<file path="src/rtl/rename_commit_queue_pkg.sv">
// Shared constants and entry layout for the rename commit queue.
package rename_commit_queue_pkg;

  // Default physical-name width; matches the rename file's default.
  localparam int NAME_W = 1;

  // Default log2 of the queue depth.
  localparam int IDX_W = 2;

  // One queue slot: completion flag plus the physical name it tracks.
  typedef struct packed {
    logic              done;
    logic [NAME_W-1:0] name;
  } rcq_entry_t;

endpackage

</file>
<file path="src/rtl/rename_commit_queue_done_match.sv">
// Per-entry writeback match: flags every occupied slot whose name equals
// a valid writeback name on either port.
module rcq_done_match
  import rename_commit_queue_pkg::*;
#(
  parameter int name_width = NAME_W,
  parameter int idx_width  = IDX_W
) (
  input  logic [idx_width:0]                         HEAD,
  input  logic [idx_width:0]                         TAIL,
  input  logic [(1<<idx_width)-1:0][name_width-1:0]  NAMES,
  input  logic                                       DONE_E_1,
  input  logic [name_width-1:0]                      DONE_NAME_1,
  input  logic                                       DONE_E_2,
  input  logic [name_width-1:0]                      DONE_NAME_2,
  output logic [(1<<idx_width)-1:0]                  SET
);

  localparam int DEPTH = 1 << idx_width;

  logic [idx_width:0]   count;
  logic [idx_width-1:0] offset [DEPTH];
  logic [DEPTH-1:0]     occupied;

  // Occupancy uses the wrap-bit distance from head, so a full queue
  // (index bits equal, wrap bits differ) marks every slot occupied.
  always_comb begin
    count    = TAIL - HEAD;
    occupied = '0;
    SET      = '0;
    for (int i = 0; i < DEPTH; i++) begin
      offset[i]   = idx_width'(i) - HEAD[idx_width-1:0];
      occupied[i] = ({1'b0, offset[i]} < count);
      SET[i]      = occupied[i] &
                    ((DONE_E_1 && (NAMES[i] == DONE_NAME_1)) ||
                     (DONE_E_2 && (NAMES[i] == DONE_NAME_2)));
    end
  end

endmodule

</file>
<file path="src/rtl/rename_commit_queue.sv">
// In-order retirement queue beside the rename file. Names are recorded at
// allocation, marked done at writeback and retired strictly in allocation
// order through the NAME_F/FE free port.
//
// Handshakes: a transfer happens on a cycle where the requester's enable and
// the queue's ready are both high. Enqueue fires on ENQ_E & ENQ_READY; retire
// fires on COMMIT_E & COMMIT_READY (reported as FE). An enable seen while
// ready is low is ignored and changes no state. Ready never depends on the
// enable of the same port.
module rename_commit_queue
  import rename_commit_queue_pkg::*;
#(
  parameter int name_width = NAME_W,
  parameter int idx_width  = IDX_W
) (
  input  logic                  CLK,
  input  logic                  RST,
  input  logic [name_width-1:0] ENQ_NAME,
  input  logic                  ENQ_E,
  output logic                  ENQ_READY,
  input  logic [name_width-1:0] DONE_NAME_1,
  input  logic                  DONE_E_1,
  input  logic [name_width-1:0] DONE_NAME_2,
  input  logic                  DONE_E_2,
  input  logic                  COMMIT_E,
  output logic                  COMMIT_READY,
  output logic [name_width-1:0] NAME_F,
  output logic                  FE,
  output logic [idx_width:0]    COUNT,
  output logic                  EMPTY
);

  localparam int DEPTH = 1 << idx_width;

  typedef struct packed {
    logic                  done;
    logic [name_width-1:0] name;
  } entry_t;

  entry_t                                entries [DEPTH];
  logic [idx_width:0]                    head;
  logic [idx_width:0]                    tail;
  logic [idx_width:0]                    count;
  logic [idx_width-1:0]                  head_idx;
  logic [idx_width-1:0]                  tail_idx;
  logic                                  full;
  logic                                  empty;
  logic                                  enq_fire;
  logic                                  commit_ready;
  logic [DEPTH-1:0][name_width-1:0]      names_flat;
  logic [DEPTH-1:0]                      done_set;

  // Pointer arithmetic: wrap bit distinguishes full from empty.
  always_comb begin
    head_idx     = head[idx_width-1:0];
    tail_idx     = tail[idx_width-1:0];
    count        = tail - head;
    empty        = (head == tail);
    full         = (head_idx == tail_idx) && (head[idx_width] != tail[idx_width]);
    enq_fire     = ENQ_E && !full;
    commit_ready = !empty && entries[head_idx].done;
  end

  // Flatten stored names for the match unit.
  always_comb begin
    names_flat = '0;
    for (int i = 0; i < DEPTH; i++) begin
      names_flat[i] = entries[i].name;
    end
  end

  rcq_done_match #(
    .name_width (name_width),
    .idx_width  (idx_width)
  ) u_done_match (
    .HEAD        (head),
    .TAIL        (tail),
    .NAMES       (names_flat),
    .DONE_E_1    (DONE_E_1),
    .DONE_NAME_1 (DONE_NAME_1),
    .DONE_E_2    (DONE_E_2),
    .DONE_NAME_2 (DONE_NAME_2),
    .SET         (done_set)
  );

  // Advance tail on accepted enqueue and head on retire.
  always_ff @(posedge CLK or posedge RST) begin
    if (RST) begin
      head <= '0;
      tail <= '0;
    end else begin
      if (enq_fire) begin
        tail <= tail + 1'b1;
      end
      if (commit_ready && COMMIT_E) begin
        head <= head + 1'b1;
      end
    end
  end

  // Slot update: a fresh enqueue always lands with done clear, so a
  // same-cycle writeback of the new name cannot mark it (the slot is not
  // yet occupied and the enqueue write wins anyway).
  always_ff @(posedge CLK or posedge RST) begin
    if (RST) begin
      for (int i = 0; i < DEPTH; i++) begin
        entries[i] <= '0;
      end
    end else begin
      for (int i = 0; i < DEPTH; i++) begin
        if (enq_fire && (tail_idx == idx_width'(i))) begin
          entries[i].done <= 1'b0;
          entries[i].name <= ENQ_NAME;
        end else if (done_set[i]) begin
          entries[i].done <= 1'b1;
        end
      end
    end
  end

  // Outputs are combinational from registered state plus COMMIT_E for FE;
  // no writeback bypass and no full bypass.
  always_comb begin
    ENQ_READY    = !full;
    COMMIT_READY = commit_ready;
    FE           = COMMIT_E && commit_ready;
    NAME_F       = empty ? '0 : entries[head_idx].name;
    COUNT        = count;
    EMPTY        = empty;
  end

endmodule

</file>
<file path="config.mk">
export PLATFORM = asap7
export DESIGN_NAME = rename_commit_queue
export DESIGN_NICKNAME = d
export VERILOG_FILES = /design/src/rtl/rename_commit_queue_pkg.sv /design/src/rtl/rename_commit_queue_done_match.sv /design/src/rtl/rename_commit_queue.sv
export SDC_FILE = /design/constraint.sdc
export NUM_CORES = 1
export LEC_CHECK = 0
export ABC_AREA = 1
export BUFFER_PORTS_ARGS = -buffer_cell BUFx2_ASAP7_75t_R
export CAP_MARGIN = 30
export CORE_MARGIN = 2
export CORE_UTILIZATION = 50
export CORNER = WC
export DETAILED_ROUTE_END_ITERATION = 8
export PLACE_DENSITY = 0.79
export SETUP_SLACK_MARGIN = 10.0
export SYNTH_ARGS = -nofsm -noshare
export SYNTH_HDL_FRONTEND = slang
export SYNTH_SLANG_ARGS = --single-unit
</file>
<file path="constraint.sdc">
# times in ps, capacitances in fF
create_clock -name CLK -period 450 [get_ports CLK]
set_clock_uncertainty 5 [all_clocks]
set_input_delay 45 -clock CLK [delete_from_list [all_inputs] [get_ports CLK]]
set_output_delay 45 -clock CLK [all_outputs]
set_load 1 [all_outputs]
</file>
; After elaboration in Yosys (flattened, before gate mapping)
; Cells that the tools add are included.
[word_totals]
input_bits = 9
wordCells = 80
latchBits = 0
output_inout_bits = 8
mem_count = 0
ram_bits = 0
regBits = 14
rom_bits = 0
[classes]
div = 0
n_eq_ne = 14
bitwise_logic = 5
magnitude_cmp = 5
n_mul = 0
n_addsub = 7
shifts = 0
n_mux = 12
n_reduce_logical = 27
[op_table]
columns = cell, n
row1 = $logic_and 1x1->1, 16
row2 = $lt 2x3->1, 4
row3 = $mux 1, 9
row4 = $eq 1x1->1, 8
row5 = $reduce_bool 2->1, 4
row6 = $add 3x1->3 const B, 2
row7 = $and 1x1->1, 4
row8 = $bmux 2 s2, 1
row9 = $eq 2x2->1 const B, 2
row10 = $logic_or 1x1->1, 4
row11 = $mux 2, 2
row12 = $sub 1x2->2 const A, 2
row13 = $sub 2x2->2 const A, 2
row14 = $eq 3x3->1, 1
row15 = $ge 3x3->1 const B, 1
row16 = $not 2->3, 1
row17 = $sub 3x3->3, 1
row18 = $eq 2x1->1 const B, 1
row19 = $eq 2x2->1, 1
row20 = $logic_not 1->1, 2
row21 = $logic_not 2->1, 1
row22 = $ne 1x1->1, 1

; Logic depth before layout (Yosys ltp)
; Gate-level depths: netlist (run 1).
[logic_depth]
word_depth = 6
ltp_mapped = 9
mapped_depth_nobuf = 8

; By module
; Synthesis (run 1) repeated with hierarchy kept, for this count alone.
[unflattened]
cells_unflattened = 163
hier_area_um2 = 20.354
[modules_own_cells]
columns = module, n_inst, area_each_um2, cells_per_inst, seq_area_each_um2
row1 = rename_commit_queue, 1, 14.201, 103, 5.307
row2 = rcq_done_match, 1, 6.153, 60, 0.000

; Worst setup path after synthesis (run 1)
; No wires, ideal clock.
[synth_timing]
path_type = flip-flop to flip-flop
start = reg head[0]
end = reg entries[3] in the netlist's numbering
required_time_ps = 407.7
slack_ps = 13.4
period_less_slack_ps = 436.6
arrival_ps = 394.3
path_stages_with_launch = 10
n_path_buf = 1
setup_time_ps = 37.3
path_cell_list = DFFASRHQNx1 > BUFx3 > INVx3 > NAND2x1 > INVx1 > FAx1 > INVx1 > AOI211x1 > OAI21x1 > AOI21x1
[synth_between]
elab_cells_between_ends = 11
cone_classes = add/sub (2) / order compare (1) / eq/ne (1) / mux (1) / bitwise (1) / reduce/logical (5)
[synth_lines]
columns = element, line_no
row1 = start: declaration, rename_commit_queue.sv:41  ; logic [idx_width:0] head;
row2 = start signal: assignment, rename_commit_queue.sv:96  ; head <= head + 1'b1;
row3 = $sub 3x3->3, --
row4 = via COUNT[1], rename_commit_queue.sv:29  ; output logic [idx_width:0] COUNT,
row5 = $lt 2x3->1, rename_commit_queue_done_match.sv:33  ; occupied[i] = ({1'b0, offset[i]} < count);
row6 = $and 1x1->1, rename_commit_queue_done_match.sv:34  ; SET[i] = occupied[i] &
row7 = $reduce_bool 2->1 (no line), --
row8 = end: declaration, rename_commit_queue.sv:40  ; entry_t entries [DEPTH];
; The timed path passes the listed nets, and every way through them passes these cells.
; A chain may end at the register's enable or synchronous reset.

; Worst setup path after layout (run 1)
[layout_timing]
start = reg head[0]
end = out COUNT[2]
[layout_between]
elab_chain_len = 1
[layout_rtl]
columns = element, line_no
row1 = $sub 3x3->3, rename_commit_queue.sv:57  ; count = tail - head;
row2 = end: declaration, rename_commit_queue.sv:29
; Every way passes these cells.

==> summary.md, run 1 <==
| Metric | Value |
|---|---|
| Routed wire length | 317 µm |
| FFs w/ async S/R, synth | 100% |
| Multi-input logic area | 10.6 µm² |
| CTS Sinks | 14 |
| Area grow syn2layout | 25.6% |
| Largest net degree at the start of global routing | 15 |
| Share of cells above drive strength 1 | 43.9% |
| Vias per cell | 5.62 |
| Max Cap Viol | 0 |
| Worst rel slew slack | 41.1% |
| Dpl hpwl | 256 µm |
| CP Class | reg2out |
| Adder-cell share of the synthesized area | 2.39% |
| M2 Wirelength | 113 µm |
| CTS tree | done |
| Slowest library cell on the worst path | DFFASRHQNx1 |
| Seq/Total Area, Yosys | 31.0% |
| Vias in the first global route | 1120 |
| Simple-Gate Fraction of Synth Area | 21.1% |
| Total track usage | 4.17% |
| Pre-antenna DRT Iters | 2 |
| RR Startpoint | head[0] |
| Required time of the critical path | 400 ps |
| Class of the worst hold path | in2async |
| Final Max Slew Viols | 0 |
| Ranking of synthesized cells by area | DFFASRHQNx1 31%, XOR2x2 13%, OAI21x1 8.9% |
| Number of buffers created by CTS | 3 |
| Critical-path cell list | INVx3, NAND2x2, INVx2, FAx1, AND2x2, NOR2x2, BUFx3 |
| Startpoint Class | flop |
| Routed via count | 1157 |
| Reg area | 5.31 µm² |
| Yosys top cell by area | DFFASRHQNx1 |
| Worst Max-Slew Pin Slew | 188 ps |
| RSZ-0062 raised after global routing | yes |
| DRT iter0 DRCs | 18 |
| Final Util | 65.6% |
| Core area | 32.8 µm² |
| Worst Hold Slack | 17.9 ps |
| Fin crit share | 97.2% |
| M3 Wirelength | 164 µm |
| Yosys warning count | 1 |
| Cells after Synth | 121 |
| M4 routed WL | 23 µm |
| Die area | 97.0 µm² |
| Placed Instance Area | 19.9 µm² |
| DR WL/cell | 1.54 µm |
| CTS Buffer Depth | 2 |
| Run status | finished clean |
| Antenna Cells | 0 |
| Cell area after layout | 21.5 µm² |
| Xor/xnor share of the synthesized area | 17.9% |
| Synth Flop Type | DFFASRHQNx1 |
| Crit path arrival time | 388 ps |
| IO buf count | 16 |
| Initial Util | 52.2% |
| Synth top area share | 31.0% |
| Synth Register Bits | 14 |
| Post-Syn Area | 17.1 µm² |
| Mapped Avg Cell Area | 0.141 µm² |
| FMAX | 2290 MHz |
| CP Capture Type | primary output |
| Final Hold Viols | 0 |
| Worst path max stage delay | 114 ps |
| Gp weighted congestion | 0.494 |
| Combinational family with the most area after synthesis | simple AND/OR/NAND/NOR gates |
| Fin nets | 177 |
| Filler Cell Count | 189 |
| Worst r2r path cells | 7 |
| Compound-Gate Fraction of Synth Area | 18.6% |
| Die H | 9.85 µm |
| First-pass GRT wire length | 531 µm |
| Site Rows | 21 |
| Post-route ant nets | 0 |
| Pre-CTS WS | 31.4 ps |
| Reg-to-Reg End | entries[2] |
| DR top layer | M5 |
| R2R setup slack | 36 ps |
| Clk Latency, worst-skew pair | 62 ps |
| Crit path time final | 438 ps |
| H-tree levels | 1 |
| GRT Residual Overflow | 0 |
| Synth cell types | 29 |
| DRC | 0 |
| Clock slew seen by the registers of the worst setup and hold paths | 39 ps |
| I/O pins | 17 |
| Crit path setup slack, layout | 12.4 ps |
| Die width | 9.85 µm |
| Endpoints failing setup | 0 |
| CTS root buf | BUFx2 |
| CP max FO | 3 |
[metrics by stage]
step	instances	TNS, ps
after global routing	206	-2.99
final	206	0
after global placement	192	0
after floorplan	134	0
after CTS	202	0
after detailed placement	192	0
[logic make-up after synthesis]
group                      Yosys count
and+or+nand+nor                     35
xor gates and xnor gates            19
DFF                                 14
adders and majority gates            2
other                                1
AOI/OAI and AO/OA                   26
buffers and inverters               24
[layout make-up]
class	instances	area share, %
Clock buffer	3	1.02
Inverter	18	4.07
Multi-Input combinational cell	82	49.5
Sequential cell	14	24.7
Tap cell	42	5.70
Tie cell	14	2.85
Timing Repair Buffer	33	12.2
[Yosys cell counts, types with 3 or more instances]
master,instances
INVx1,15
NAND3x1,6
AND2x2,5
NOR2x1,12
XOR2x2,14
OAI21x1,13
AO22x1,3
NAND2x1,7
AOI21x1,4
XNOR2x2,4
DFFASRHQNx1,14
[how the worst max path moves through the flow]
| stage | slack (ps) | startpoint | endpoint |
|---|---|---|---|
| final | 12 | head[0] | COUNT[2] |
| after detailed placement | 31 | head[0] | COUNT[2] |
| after floorplan | 13 | head[0] | entries[3] |
| after CTS | 10 | head[0] | COUNT[2] |
| after global routing | -2 | head[0] | COUNT[2] |
| after global placement | 39 | head[0] | FE |
[state kept, by name, indices dropped and copies added, names as in the netlist]
signal and cells:
entries 8, head 3, tail 3
[critical path, delay by kind of cell (launching register included)]
family / cells / cell delay [ps]
simple gates: 3 / 92
buf+inv: 3 / 75
flops: 1 / 114
fa+ha+maj: 1 / 45
[cells in the final DEF, fill, tap and decap left out, types with 2 or more instances in the layout]
master / Yosys / routed
NAND3x1: 6 / 5
AO22x1: 3 / 3
BUFx2: 1 / 29
NOR2x2: 1 / 4
TIEHIx1: 1 / 14
INVx1: 15 / 13
XOR2x2: 14 / 14
NOR2x1: 12 / 9
OAI21x1: 13 / 13
BUFx6f: 2 / 2
DFFASRHQNx1: 14 / 14
INVx2: 2 / 4
AOI21x1: 4 / 4
XNOR2x2: 4 / 4
AND2x2: 5 / 5
AO21x1: 2 / 2
OR3x1: 2 / 2
FAx1: 2 / 2
NAND2x1: 7 / 6
BUFx3: 2 / 5
NAND2x2: 1 / 2
[routing by layer]
layer,track usage [%],vias up
M5,1.68,0
M2,8.86,636
M6,0,0
M4,1.32,16
M7,0,-
M1,-,444
M3,8.39,61
[timing repair]
item                                    CTS  global route
endpoints found under the setup margin    5             6
pin swaps                                 3             5
gates resized for setup                   5            11
setup buffers                             7             4
hold buffers                              0             0
Power of run 1 is left out: the tool's default activity adds up to more than one toggle a clock period on the data nets, which glitch-free logic cannot reach.
==> run 2, diff against run 1 <==
- CORE_MARGIN: 2 -> not set
- CORE_UTILIZATION: 50 -> 25
- PLACE_DENSITY: 0.79 -> 0.5
==> summary.md, run 2 (synthesized netlist as in run 1, its figures left out) <==
| Metric | Value |
|---|---|
| Run status | finished clean (unchanged) |
| CP Capture Type | primary output (unchanged) |
| Setup TNS | 0 ps (unchanged) |
| I/O pins | 17 (unchanged) |
| Fin crit share | 97.5% (was 97.2%) |
| Share of cells above drive strength 1 | 46.5% (was 43.9%) |
| Cells after DPL | 211 (was 192) |
| FMAX | 2280 MHz (was 2290 MHz) |
| IO buf count | 16 (unchanged) |
| CP max FO | 4 (was 3) |
| Number of buffers created by CTS | 3 (unchanged) |
| CTS Sinks | 14 (unchanged) |
| Area grow syn2layout | 33.1% (was 25.6%) |
| Post-route ant nets | 0 (unchanged) |
| CTS Buffer Depth | 2 (unchanged) |
| DRC | 0 (unchanged) |
| Die width | 10.3 µm (was 9.85 µm) |
| CP Class | reg2out (unchanged) |
| Startpoint Class | flop (unchanged) |
| Most common cell after layout, fill and taps aside | BUFx2 (unchanged) |
| Die H | 10.3 µm (was 9.85 µm) |
| Max Cap Viol | 0 (unchanged) |
| Die area | 106 µm² (was 97.0 µm²) |
| Largest net degree at the start of global routing | 15 (unchanged) |
| Gp weighted congestion | 0.483 (was 0.494) |
| Final Hold Viols | 0 (unchanged) |
| Routed via count | 1156 (was 1157) |
| Final Max Slew Viols | 0 (unchanged) |
| Commonest non-fill, non-tap cells in the layout | 34 x BUFx2, 14 x XOR2x2, 14 x DFFASRHQNx1, 14 x TIEHIx1 (was 29 x BUFx2, 14 x XOR2x2, 14 x DFFASRHQNx1, 14 x TIEHIx1) |
| Worst Max-Slew Pin Slew | 194 ps (was 188 ps) |
| Crit path arrival time | 389 ps (was 388 ps) |
| Total track usage | 4.25% (was 4.17%) |
| Core area | 66.5 µm² (was 32.8 µm²) |
| Cell area after layout | 22.8 µm² (was 21.5 µm²) |
| Endpoints failing setup | 0 (unchanged) |
| Antenna Cells | 0 (unchanged) |
| Pre-antenna DRT Iters | 2 (unchanged) |
| Crit path setup slack, layout | 11.2 ps (was 12.4 ps) |
| Clock slew seen by the registers of the worst setup and hold paths | 42 ps (was 39 ps) |
| Placed Instance Area | 20.5 µm² (was 19.9 µm²) |
| DR WL/cell | 1.46 µm (was 1.54 µm) |
| Clk Latency, worst-skew pair | 64 ps (was 62 ps) |
| Site Rows | 30 (was 21) |
| Critical Path Source | head[0] (unchanged) |
| H-tree levels | 1 (unchanged) |
| R2R setup slack | 30 ps (was 36 ps) |
| Routed wire length | 338 µm (was 317 µm) |
| Vias per cell | 4.98 (was 5.62) |
| Finished Layout Cells | 232 (was 206) |
| DRT iter0 DRCs | 5 (was 18) |
| Fin nets | 184 (was 177) |
| CTS root buf | BUFx2 (unchanged) |
| RSZ-0062 raised after global routing | yes (unchanged) |
| Crit path time final | 439 ps (was 438 ps) |
| Regs by FF count | entries (8), head (3), tail (3) (unchanged) |
| RR Startpoint | head[0] (unchanged) |
| Vias in the first global route | 1184 (was 1120) |
| Reg with most FFs | entries (unchanged) |
| Pre-CTS WS | 41.2 ps (was 31.4 ps) |
| Dpl hpwl | 268 µm (was 256 µm) |
| CTS tree | done (unchanged) |
| Max reg flops | 8 (unchanged) |
| First-pass GRT wire length | 577 µm (was 531 µm) |
| Worst rel slew slack | 39.2% (was 41.1%) |
| GRT Residual Overflow | 0 (unchanged) |
| Required time of the critical path | 400 ps (about the same) |
| Class of the worst hold path | in2async (unchanged) |
| Initial Util | 25.7% (was 52.2%) |
-- run 2: changes by cell type in the layout (fill, tap and decap cells not counted) --
cell / previous run / this run
BUFx6f: 2 / 3
BUFx3: 5 / 6
BUFx8: 0 / 1
BUFx2: 29 / 34
-- run 2: what timing repair did --
item                                    in CTS  in global routing
endpoints found under the hold margin        0                  0
endpoints found under the setup margin       6                  8
pin swaps                                    5                  6
setup buffers                               16                  1
gates resized for setup                     11                  8
hold buffers                                 0                  0
cloned                                       0                  0
-- run 2: final timing paths --
check                                  end  cells after the start
worst max-delay path                NAME_F                      7
worst min-delay path               head[0]                      2
worst max register to register  entries[7]                     10
worst min register to register  entries[5]                      1
max in group asynchronous       entries[4]                      2
min in group CLK                   head[2]                      4
-- run 2: per-stage QoR --
step | hold slack, ps | utilization [%]
after floorplan | 56.7 | -
final | 15.4 | 34.3
after detailed placement | 85.5 | 30.8
after CTS | 15.0 | 33.8
after global placement | 85.9 | 30.8
after global routing | 16.7 | 34.3
-- run 2: critical path, stage by stage, from the launching register on --
cell and delay, ps:
DFFASRHQNx1 121, INVx3 28, BUFx6f 34, BUFx6f 24
AO21x1 25, AND3x1 42, NOR2x1 20, BUFx3 29
-- run 2: cell type report --
| cell class | instances | area, µm² |
|---|---|---|
| sequential | 14 | 5.31 |
| inverter | 18 | 0.875 |
| tap | 60 | 1.75 |
| multi-input combinational | 82 | 10.6 |
| clock buffer | 4 | 0.394 |
| tie | 14 | 0.612 |
| fill | 330 | 43.7 |
| timing repair buffer | 40 | 3.22 |
-- run 2: metal layers --
layer	wire length [µm]	part of all wire (%)	global-route usage, %
M7	0	0	0
M6	0	0	0
M5	5	1.5	1.01
M4	21	6.2	1.27
M3	168	50	8.71
M2	143	42	9.54
Power of run 2 is left out for the same reason.
==> run 3, diff against run 2 <==
- ABC_AREA: 1 -> not set
- CTS_CLUSTER_DIAMETER: not set -> 50
- CTS_CLUSTER_SIZE: not set -> 8
==> summary.md, run 3 <==
| Metric | Value |
|---|---|
| Site Rows | 28 (was 30) |
| Mapped Avg Cell Area | 0.141 µm² (about the same) |
| Crit path arrival time | 398 ps (was 389 ps) |
| Worst rel slew slack | 40.5% (was 39.2%) |
| Most frequent cell after synthesis | DFFASRHQNx1 (was INVx1) |
| RSZ-0062 raised after global routing | yes (unchanged) |
| Worst r2r path cells | 7 (was 10) |
| Post-Syn Area | 14.7 µm² (was 17.1 µm²) |
| Clock slew seen by the registers of the worst setup and hold paths | 41 ps (was 42 ps) |
| DR top layer | M5 (unchanged) |
| Class of the worst hold path | in2reg (was in2async) |
| Number of buffers created by CTS | 3 (unchanged) |
| CP Capture Type | primary output (unchanged) |
| M2 Wirelength | 127 µm (was 143 µm) |
| Ranking of synthesized cells by area | DFFASRHQNx1 36%, NOR2x1 5.4%, XNOR2x2 4.4% (was DFFASRHQNx1 31%, XOR2x2 13%, OAI21x1 8.9%) |
| Routed via count | 1088 (was 1156) |
| CP top delay family | flip-flops (unchanged) |
| M4 routed WL | 25 µm (was 21 µm) |
| Die width | 9.67 µm (was 10.3 µm) |
| Worst path max stage delay | 106 ps (was 121 ps) |
| CTS Sinks | 14 (unchanged) |
| I/O pins | 17 (unchanged) |
| CP bufs+invs | 2 (was 4) |
| CTS root buf | BUFx2 (unchanged) |
| Dpl hpwl | 238 µm (was 268 µm) |
| First-pass GRT wire length | 506 µm (was 577 µm) |
| DRT iter0 DRCs | 16 (was 5) |
| Synth Register Bits | 14 (unchanged) |
| FFs w/ async S/R, synth | 100% (unchanged) |
| IO buf count | 16 (unchanged) |
| Yosys warning count | 1 (unchanged) |
| Total track usage | 4.45% (was 4.25%) |
| M3 Wirelength | 148 µm (was 168 µm) |
| Yosys top cell by area | DFFASRHQNx1 (unchanged) |
| Commonest non-fill, non-tap cells in the layout | 27 x BUFx2, 14 x DFFASRHQNx1, 14 x TIEHIx1 (was 34 x BUFx2, 14 x XOR2x2, 14 x DFFASRHQNx1, 14 x TIEHIx1) |
| Fin crit share | 99.5% (was 97.5%) |
| GRT Residual Overflow | 0 (unchanged) |
| Worst path depth | 6 (was 7) |
| Die area | 93.5 µm² (was 106 µm²) |
| Largest net degree at the start of global routing | 15 (unchanged) |
| Pre-antenna DRT Iters | 4 (was 2) |
| Endpoints failing setup | 0 (unchanged) |
| Slowest library cell on the worst path | DFFASRHQNx1 (unchanged) |
| Synth top cells by count | 14 x DFFASRHQNx1, 13 x INVx1, 9 x NOR2x1, 7 x NAND2x1 (was 15 x INVx1, 14 x DFFASRHQNx1, 14 x XOR2x2, 13 x OAI21x1, 12 x NOR2x1) |
| Clk Latency, worst-skew pair | 62 ps (was 64 ps) |
| DRC | 0 (unchanged) |
| Regs by FF count | entries (8), head (3), tail (3) (unchanged) |
| Share of cells above drive strength 1 | 45.0% (was 46.5%) |
| Worst Max-Slew Pin Slew | 190 ps (was 194 ps) |
| Crit path time final | 448 ps (was 439 ps) |
| FMAX | 2230 MHz (was 2280 MHz) |
| Run status | finished clean (unchanged) |
| Vias in the first global route | 1108 (was 1184) |
| Synth top area share | 36.1% (was 31.0%) |
| Startpoint Class | flop (unchanged) |
| Vias per cell | 5.26 (was 4.98) |
| Max Cap Viol | 0 (unchanged) |
| Antenna Cells | 0 (unchanged) |
| Worst Hold Depth | 3 |
| Synth cell types | 29 (unchanged) |
| CTS Buffer Depth | 2 (unchanged) |
| Core area | 57.6 µm² (was 66.5 µm²) |
| Most used cell, CP | BUFx3 (was BUFx6f) |
| Routed wire length | 308 µm (was 338 µm) |
| CP Class | reg2out (unchanged) |
| Initial Util | 25.6% (was 25.7%) |
| CP max FO | 3 (was 4) |
| Gp weighted congestion | 0.485 (was 0.483) |
| CTS tree | done (unchanged) |
| Critical-path cell list | BUFx3, XOR2x2, OR3x2, OA21x2, AND2x2, BUFx3 (was INVx3, BUFx6f, BUFx6f, AO21x1, AND3x1, NOR2x1, BUFx3) |
| Seq/Total Area, Yosys | 36.1% (was 31.0%) |
| Max reg flops | 8 (unchanged) |
| Final Hold Viols | 0 (unchanged) |
| Post-route ant nets | 0 (unchanged) |
| Reg with most FFs | entries (unchanged) |
| DR WL/cell | 1.49 µm (was 1.46 µm) |
| Fin nets | 163 (was 184) |
| Crit path setup slack, layout | 2.05 ps (was 11.2 ps) |
| Cells after Synth | 104 (was 121) |
| H-tree levels | 1 (unchanged) |
| Final Max Slew Viols | 0 (unchanged) |
| Pre-CTS WS | 29.2 ps (was 41.2 ps) |
| Required time of the critical path | 400 ps (about the same) |
| Area grow syn2layout | 34.4% (was 33.1%) |
| Synth Flop Type | DFFASRHQNx1 (unchanged) |
| Die H | 9.67 µm (was 10.3 µm) |
| Most common cell after layout, fill and taps aside | BUFx2 (unchanged) |
==> run 3: cell type report <==
type | count | area, µm²
tie cells | 14 | 0.612
clock buffers | 4 | 0.394
repair buffers | 34 | 2.80
fillers | 295 | 37.8
flip-flops and latches | 14 | 5.31
inverters | 15 | 0.729
multi-input cells | 70 | 8.30
well taps | 56 | 1.63
==> run 3: logic make-up after synthesis <==
logic type / count (synthesis) / share of synthesized area [%]
simple gates: 30 / 19.9
xor+xnor: 9 / 9.91
flops: 14 / 36.1
other cells: 1 / 0.297
compound gates: 29 / 23.4
fa+ha+maj: 2 / 2.78
buf+inv: 19 / 7.63
==> run 3: timing repair <==
action                     CTS  global route
setup endpoints to repair    4             7
pin swaps                    4             1
hold endpoints to repair     0             0
hold buffers                 0             0
setup buffers               10             2
gates resized for setup      9             5
==> run 3: per-stage QoR <==
step	instance area (µm²)	util [%]	hold slack, ps	cells	TNS (ps)
final	19.8	34.3	10.9	207	0
after global routing	19.8	34.3	12.2	207	-25.8
after CTS	19.6	34.0	9.82	205	-1.20
after detailed placement	18.2	31.6	82.4	191	0
after global placement	18.2	31.6	83.9	191	0
after floorplan	15.4	-	47.0	117	0
==> run 3: path summary, 6_finish.rpt <==
kind	from	endpoint	slack, ps
worst max-delay path	head[0]	FE	2
worst min-delay path	ENQ_NAME	entries[6]	11
worst max register to register	tail[0]	entries[5]	21
worst min register to register	entries[1]	entries[1]	81
max in group asynchronous	RST	entries[3]	380
min in group asynchronous	RST	entries[1]	17
==> run 3: layer usage <==
layer,track usage [%],up-vias
M2,10.4,605
M4,1.41,10
M1,-,426
M3,8.61,47
M7,0,-
M6,0,0
M5,1.18,0
==> run 3: worst reg2reg max path: stages, from the launching register on <==
cell,delay [ps]
DFFASRHQNx1,106
BUFx3,39
AND2x4,30
FAx1,41
XNOR2x2,72
AO221x1,46
AO32x1,49
INVx2,13
Power of run 3 is left out for the same reason.
